===== src/rtl/branch_resolver.sv =====
// branch_resolver: 3-state branch resolution unit driving an external 32-bit comparator.
// Optional `BRANCH_RESOLVER_SIGNED_EN selects two's-complement ordered compares.
module branch_resolver (
  input  logic        clk,
  input  logic        reset,
  input  logic        req_valid,
  output logic        req_ready,
  input  logic [2:0]  req_op,
  input  logic [31:0] req_a,
  input  logic [31:0] req_b,
  input  logic [31:0] req_pc,
  input  logic [31:0] req_offset,
  output logic [31:0] cmp_a,
  output logic [31:0] cmp_b,
  input  logic        cmp_eq,
  input  logic        cmp_gt,
  output logic        resp_valid,
  input  logic        resp_ready,
  output logic        resp_taken,
  output logic [31:0] resp_target,
  output logic        resp_illegal,
  output logic        busy
);

  typedef enum logic [1:0] {
    S_IDLE = 2'd0,
    S_CMP  = 2'd1,
    S_RESP = 2'd2
  } state_e;

  typedef enum logic [2:0] {
    OP_BEQ = 3'd0,
    OP_BNE = 3'd1,
    OP_BLT = 3'd2,
    OP_BGE = 3'd3,
    OP_BGT = 3'd4,
    OP_BLE = 3'd5,
    OP_JAL = 3'd6,
    OP_RSV = 3'd7
  } op_e;

  typedef struct packed {
    op_e         op;
    logic [31:0] pc;
    logic [31:0] off;
  } req_t;

  state_e      state_q, state_d;
  req_t        req_q, req_d;
  logic [31:0] cmp_a_q, cmp_a_d;
  logic [31:0] cmp_b_q, cmp_b_d;
  logic        taken_q, taken_d;
  logic        illegal_q, illegal_d;
  logic [31:0] target_q, target_d;

  logic        accept;
  logic        flip;
  logic [31:0] mask;
  logic        eq, gt, lt;
  logic        cond;
  logic        cond_ill;
  logic [31:0] cond_tgt;

  assign accept = (state_q == S_IDLE) & req_valid;

  // Flipping bit 31 of both operands maps signed order onto unsigned order.
`ifdef BRANCH_RESOLVER_SIGNED_EN
  always_comb begin
    unique case (op_e'(req_op))
      OP_BLT, OP_BGE,
      OP_BGT, OP_BLE: flip = 1'b1;
      default:        flip = 1'b0;
    endcase
  end
`else
  assign flip = 1'b0;
`endif

  assign mask = {flip, 31'd0};

  // State register
  always_ff @(posedge clk) begin
    if (reset) begin
      state_q <= S_IDLE;
    end else begin
      state_q <= state_d;
    end
  end

  // Next-state logic
  always_comb begin
    state_d = state_q;
    unique case (state_q)
      S_IDLE: if (req_valid) state_d = S_CMP;
      S_CMP:  state_d = S_RESP;
      S_RESP: if (resp_ready) state_d = S_IDLE;
      default: state_d = S_IDLE;
    endcase
  end

  // Output logic
  always_comb begin
    req_ready  = 1'b0;
    resp_valid = 1'b0;
    busy       = 1'b1;
    unique case (state_q)
      S_IDLE: begin
        req_ready = 1'b1;
        busy      = 1'b0;
      end
      S_CMP:  ;
      S_RESP: resp_valid = 1'b1;
      default: begin
        req_ready = 1'b0;
        busy      = 1'b1;
      end
    endcase
  end

  always_comb begin
    req_d   = req_q;
    cmp_a_d = cmp_a_q;
    cmp_b_d = cmp_b_q;
    if (accept) begin
      req_d.op  = op_e'(req_op);
      req_d.pc  = req_pc;
      req_d.off = req_offset;
      cmp_a_d   = req_a ^ mask;
      cmp_b_d   = req_b ^ mask;
    end
  end

  // EQ wins when the comparator reports both flags.
  assign eq = cmp_eq;
  assign gt = cmp_gt & ~cmp_eq;
  assign lt = ~cmp_eq & ~cmp_gt;

  always_comb begin
    cond     = 1'b0;
    cond_ill = 1'b0;
    unique case (req_q.op)
      OP_BEQ: cond = eq;
      OP_BNE: cond = ~eq;
      OP_BLT: cond = lt;
      OP_BGE: cond = ~lt;
      OP_BGT: cond = gt;
      OP_BLE: cond = ~gt;
      OP_JAL: cond = 1'b1;
      OP_RSV: cond_ill = 1'b1;
      default: cond = 1'b0;
    endcase
  end

  assign cond_tgt = cond ? (req_q.pc + req_q.off)
                         : (req_q.pc + 32'd4);

  always_comb begin
    taken_d   = taken_q;
    illegal_d = illegal_q;
    target_d  = target_q;
    if (state_q == S_CMP) begin
      taken_d   = cond;
      illegal_d = cond_ill;
      target_d  = cond_tgt;
    end
  end

  always_ff @(posedge clk) begin
    if (reset) begin
      req_q     <= '0;
      cmp_a_q   <= '0;
      cmp_b_q   <= '0;
      taken_q   <= 1'b0;
      illegal_q <= 1'b0;
      target_q  <= '0;
    end else begin
      req_q     <= req_d;
      cmp_a_q   <= cmp_a_d;
      cmp_b_q   <= cmp_b_d;
      taken_q   <= taken_d;
      illegal_q <= illegal_d;
      target_q  <= target_d;
    end
  end

  assign cmp_a        = cmp_a_q;
  assign cmp_b        = cmp_b_q;
  assign resp_taken   = taken_q;
  assign resp_target  = target_q;
  assign resp_illegal = illegal_q;

endmodule


===== config.mk =====
export PLATFORM = ihp-sg13g2
export DESIGN_NAME = branch_resolver
export DESIGN_NICKNAME = d
export VERILOG_FILES = /design/src/rtl/branch_resolver.sv
export SDC_FILE = /design/constraint.sdc
export NUM_CORES = 1
export LEC_CHECK = 0
export BUFFER_PORTS_ARGS = -buffer_cell sg13g2_buf_2
export CORE_MARGIN = 25
export CORE_UTILIZATION = 40
export CTS_CLUSTER_SIZE = 5
export DETAILED_ROUTE_END_ITERATION = 6
export GPL_ROUTABILITY_DRIVEN = 0
export PLACE_DENSITY = 0.71
export SYNTH_ARGS = -nofsm -noshare
export SYNTH_HDL_FRONTEND = slang
export SYNTH_SLANG_ARGS = --single-unit
export TNS_END_PERCENT = 1

===== constraint.sdc =====
create_clock -name clk -period 2.2 [get_ports clk]
set_input_delay 0.33 -clock clk [delete_from_list [all_inputs] [get_ports clk]]
set_output_delay 0.33 -clock clk [all_outputs]
set_load 0.1 [all_outputs]

==> flow_summary.yaml, run 1 <==
power_and_ir_drop:
  power_mw: 8.789
  peakVddDrop_v: 0.009117
  power.leakage_nw: 1337
  p_per_area_nw_per_um2: 392.7
logic_synthesis:
  synth_common_cells: "343 x nand2_1, 182 x a21oi_1, 167 x dfrbpq_1"
  synth_warnings: 1
  synth.area.top_cells: "dfrbpq_1 48%, nand2_1 15%, a21oi_1 9.7%, buf_1 4.0%, xnor2_1 3.2%"
  syn_area_per_cell_sq_um: 14.44
  yosysMostFrequentCell: "nand2_1"
  ys_seq_area_share_pct: 48.01
  synth_area_sq_um: 17040
  yosysTopAreaCellShare_pct: 48.01
  yosys.area.top_type: "dfrbpq_1"
  synth-seq-cells: 167
  yosys.cell_types.count: 33
  synth_cells: 1180
  yosys_most_used_dff: "dfrbpq_1"
floorplanning:
  dieArea_sq_um: 65750
  core_area_sq_um: 42030
  start_util_pct: 40.55
  taps: 0
  die_h_um: 256.4
  ios: 238
  die_x_um: 256.4
  rows: 54
timing:
  whs_ns: 0.1262
  fmaxAchievable_mhz: 467.5
  setup_viol: 0
  max_slew.worst_pin.slew_ns: 0.4183
  slew_viol_final: 0
  fin_crit_ns: 2.139
  fin_skew_ns: 0.01125
  hold_violations: 0
  setup_tns_ns: 0
  drv_fanout: 1
  layout_setup_ws_ns: 0.06092
  slew_headroom_pct: 83.32
  timing.final.crit_share_pct: 97.23
  grt_setup_unrepaired: "yes"
run_status:
  status: "finished with violations"
  violations: "max-fanout violations"
worst_setup_path:
  crit_required_ns: 2.45
  critPathMaxStageDelay_ns: 0.19
  worstSetupStartpointType: "flop"
  path_cells: "a22oi_1 > o21ai_1 > a221oi_1 > o21ai_1 > buf_2 > a221oi_1 > buf_2 > nor2_2 > o21ai_1 > o21ai_1 > buf_4 > a21oi_2 > or3_1 > nand3_1 > a21o_1 > nand3_1"
  worstSetupPathType: "reg -> reg"
  cp_common_cell: "o21ai_1"
  critPathSlowestCell: "dfrbpq_2"
  critPathCaptureType: "flop"
  worst-path-max-fanout: 5
  cp_data_arrival_time_ns: 2.39
min_path:
  hold_path.class: "in -> reg"
cells_and_area:
  final-seq-area_sq_um: 8187
  multi_input_area_sq_um: 7963
  diodes: 0
  final_layout_size_suffix_gt1_share_pct: 19.23
  syn_to_final_growth_pct: 31.31
  nNetsFinal: 1817
  fillers: 2464
clock_network:
  cts_hold_buf: 0
  clock_sinks: 167
  clk_pin_slew_ns: 0.03
  cts_root_buf: "buf_8"
  numCtsBuffers: 49
  clk_path_buf_depth: 3
  clock_latency_ns: 0.38
  cts_tree: "built"
  htreeDepth: 5
routing:
  drt-initial-drc-count: 485
  vias_per_cell: 5.498
  vias: 9264
  route.top_layer_used: "Metal4"
  dr_wl_metal4_um: 1368
  route.detailed.drc: 0
  wl_metal3_um: 20800
  routedLengthmetal2_um: 21830
  detail_route.wl_per_cell_um: 26.11
  routed_wl_um: 44000
  firstDrtPassIters: 5
  drtAntennaViolNets: 0
grt:
  grt_pass1_wl_um: 66250
  antenna_found_initial: 0
  grt_pass1_vias: 9654
  overflow: 0
  track_usage_pct: 8.764
  grt_max_degree: 17
placed_design:
  dp_hpwl_um: 35950
  portBuffers: 237
  dp_slack_ns: 0.02190
job:
  max_cap_viol_count: 0
[cell type report]
| cell class | instances | share of cell area [%] |
|---|---|---|
| multi-input cells | 878 | 35.58 |
| clock buffers | 49 | 6.721 |
| flip-flops and latches | 167 | 36.58 |
| clock inverters | 7 | 0.1703 |
| repair buffers | 395 | 14.99 |
| tie cells | 167 | 5.416 |
| inverters | 22 | 0.5351 |
[repair_timing]
| item | 4_1_cts | 5_1_grt |
|---|---|---|
| resized for setup | 0 | 18 |
| setup endpoints to repair | 0 | 17 |
| setup buffers | 0 | 9 |
[cells by family (layout without fill, tap and decap cells)]
kind of cell | after synthesis | after routing | share of synthesized area, %
flip-flops | 167 | 167 | 48.01
buffers and inverters | 134 | 473 | 5.792
AO/OA/AOI/OAI | 263 | 263 | 14.63
AND/OR/NAND/NOR | 551 | 551 | 25.99
multiplexers | 4 | 4 | 0.4259
XOR/XNOR | 60 | 60 | 5.110
other | 1 | 167 | 0.04259
[flip-flops by register name, summed over array words and instances (netlist names)]
signal,count
cmp_b,32
state_q,2
req_q,67
cmp_a,32
resp_taken,1
resp_target,32
resp_illegal,1
[critical path, delay by kind of cell (launching register included)]
family	cells	cell delay (ns)
flops	1	0.19
simple gates	4	0.28
compound gates	9	1.18
buf+inv	3	0.36
[per-stage QoR]
stage	area, sq um	util [%]	cells
5_1_grt	22380	53.24	1685
6_report	22380	53.24	1685
3_5_place_dp	20650	49.13	1620
2_1_floorplan	18250	-	1346
4_1_cts	22190	52.80	1676
3_3_place_gp	20650	49.13	1620
[where the power goes]
group,switching [mW],internal (mW),total [mW]
clock network,1.04,2.17,3.21
logic,0.823,0.332,1.16
registers,0.0920,4.33,4.42
[final timing paths]
check	start	endpoint	slack [ns]	cells after the start
worst min-delay path	req_b[3]	cmp_b[3]	0.13	3
worst min register to register	resp_target[11]	resp_target[11]	0.29	2
worst max-delay path	req_q[33]	resp_target[13]	0.06	16
worst max register to register	req_q[33]	resp_target[13]	0.06	16
[routing by layer]
layer,GRT usage [%],vias to the layer above
Metal3,15.01,233
Metal1,-,4890
Metal5,0,-
Metal2,20.47,4141
Metal4,0.09946,0
[cells in the final DEF, fill, tap and decap left out, types with 12 or more instances in the layout]
cell	count
a22oi_1	21
nor3_1	24
nand3_1	29
o21ai_1	45
or2_1	12
xnor2_1	38
nand2_1	343
buf_2	248
nand4_1	12
tiehi	167
buf_8	34
buf_1	143
buf_16	16
nor2_1	54
xor2_1	22
inv_1	29
dfrbpq_1	164
and2_1	17
a21oi_1	179
Note: power is estimated with default switching activity, not from simulation.
==> inputs of run 2 (changes only) <==
- SETUP_SLACK_MARGIN: not set -> 0.1
==> flow_summary.yaml, run 2 (synthesized netlist as in run 1, its figures left out) <==
worst_setup_path:
  cp-endpoint: "resp_target[13]"
  cp_top_family: "compound AO/OA/AOI/OAI gates"
  worstSetupStartpointType: "flop"
  r2r-start: "req_q[33]"
  r2r-end: "resp_target[13]"
  crit_cells: 16
  crit_start: "req_q[33]"
  cp_common_cell: "o21ai_1"
  critPathCaptureType: "flop"
  worstSetupPathType: "reg -> reg"
  crit_buf_inv: 3
  worst-path-max-fanout: 5
  worst_r2r_path_depth: 16
  critPathMaxStageDelay_ns: 0.19
  path_cells: "a22oi_1 > o21ai_1 > a221oi_1 > o21ai_1 > buf_2 > a221oi_1 > buf_2 > nor2_2 > o21ai_1 > o21ai_1 > buf_4 > a21oi_2 > or3_1 > nand3_1 > a21o_1 > nand3_1"
  r2r_slack_ns: 0.02
  cp_data_arrival_time_ns: 2.43
  crit_required_ns: 2.45
  critPathSlowestCell: "dfrbpq_2"
grt:
  track_usage_pct: 8.764
  grt_pass1_wl_um: 66250
  grt_pass1_vias: 9655
  grt_max_degree: 17
  overflow: 0
  antenna_found_initial: 0
clock_network:
  clk_path_buf_depth: 3
  cts_root_buf: "buf_8"
  cts_hold_buf: 0
  cts_tree: "built"
  clock_sinks: 167
  clk_pin_slew_ns: 0.03
  numCtsBuffers: 49
  clock_latency_ns: 0.38
  htreeDepth: 5
floorplanning:
  rows: 54
  start_util_pct: 40.55
  die_h_um: 256.4
  taps: 0
  ios: 238
  core_area_sq_um: 42030
  dieArea_sq_um: 65750
  die_x_um: 256.4
timing:
  slew_viol_final: 0
  grt_setup_unrepaired: "yes"
  fmaxAchievable_mhz: 458.3
  fin_skew_ns: 0.01298
  timing.final.crit_share_pct: 99.19
  slew_headroom_pct: 83.74
  hold_violations: 0
  setup_viol: 0
  setup_tns_ns: 0
  whs_ns: 0.1283
  drv_fanout: 1
  fin_crit_ns: 2.182
  max_slew.worst_pin.slew_ns: 0.4077
routing:
  route.detailed.drc: 0
  routed_wl_um: 44010
  drt-initial-drc-count: 486
  detail_route.wl_per_cell_um: 26.15
  vias_per_cell: 5.519
  firstDrtPassIters: 4
  vias: 9289
  drtAntennaViolNets: 0
cells_and_area:
  regMostFlops: "req_q"
  layout_common_cells: "343 x nand2_1, 248 x buf_2, 179 x a21oi_1"
  diodes: 0
  fillers: 2465
  final_layout_size_suffix_gt1_share_pct: 19.25
  layout_commonest_cell: "nand2_1"
  nNetsFinal: 1815
  syn_to_final_growth_pct: 31.19
  largest_reg_flops: 67
job:
  max_cap_viol_count: 0
run_status:
  violations: "max-fanout violations"
  status: "finished with violations"
placed_design:
  portBuffers: 237
  dp_hpwl_um: 35950
power_and_ir_drop:
  power.leakage_nw: 1338
  p_per_area_nw_per_um2: 393.1
  peakVddDrop_v: 0.009120
min_path:
  hold_path.class: "in -> reg"
-- run 2: cell types whose count changed in the layout (fill, tap and decap cells not counted), sizes merged --
cell	change
buf	-2
-- run 2: how the worst min path moves through the flow --
stage | slack (ns) | depth (start not counted) | start | end
floorplan | 0.29 | 2 | req_q[31] | req_q[31]
global placement | 0.28 | 2 | resp_target[11] | resp_target[11]
detailed placement | 0.29 | 2 | resp_target[11] | resp_target[11]
CTS | 0.08 | 3 | req_offset[27] | req_q[27]
global route | 0.09 | 3 | req_b[3] | cmp_b[3]
finish | 0.13 | 3 | req_b[3] | cmp_b[3]
-- run 2: timing repair --
item,CTS,global route
pin swaps,1,23
gates resized for setup,1,18
setup endpoints to repair,3,21
setup buffers,0,7
-- run 2: layout make-up --
class / instances / area [sq um] / area share (%)
repair buffers: 393 / 3340 / 14.94
clock buffers: 49 / 1504 / 6.727
inverters: 22 / 119.8 / 0.5356
clock inverters: 7 / 38.10 / 0.1704
tie cells: 167 / 1212 / 5.421
flip-flops and latches: 167 / 8188 / 36.62
multi-input cells: 878 / 7956 / 35.58
-- run 2: where the power goes --
group          total [mW]  switching [mW]  internal [mW]
registers            4.42          0.0921           4.33
logic                1.15           0.822          0.332
clock network        3.21            1.05           2.17
-- run 2: worst register-to-register path: cells and delay by family (launching register included) --
family / cells / stage delay, ns
AND/OR/NAND/NOR: 4 / 0.28
buffers and inverters: 3 / 0.37
flip-flops: 1 / 0.19
AO/OA/AOI/OAI: 9 / 1.22
-- run 2: metrics by stage --
stage	utilization [%]	setup WS, ns	instances	total power [mW]	instance area [sq um]
global placement	49.13	0.08861	1620	5.575	20650
global route	53.19	-0.1785	1683	9.070	22360
finish	53.19	0.01783	1683	8.790	22360
floorplan	-	0.2551	1346	5.233	18250
detailed placement	49.13	0.02190	1620	5.597	20650
CTS	52.82	0.09569	1676	8.808	22200
-- run 2: per-layer routing --
metal / track usage (%) / vias to the layer above / wire, um
Metal1: - / 4883 / -
Metal2: 20.47 / 4169 / 21760
Metal3: 15.01 / 233 / 20830
Metal4: 0.09946 / 4 / 1396
Metal5: 0 / - / 24
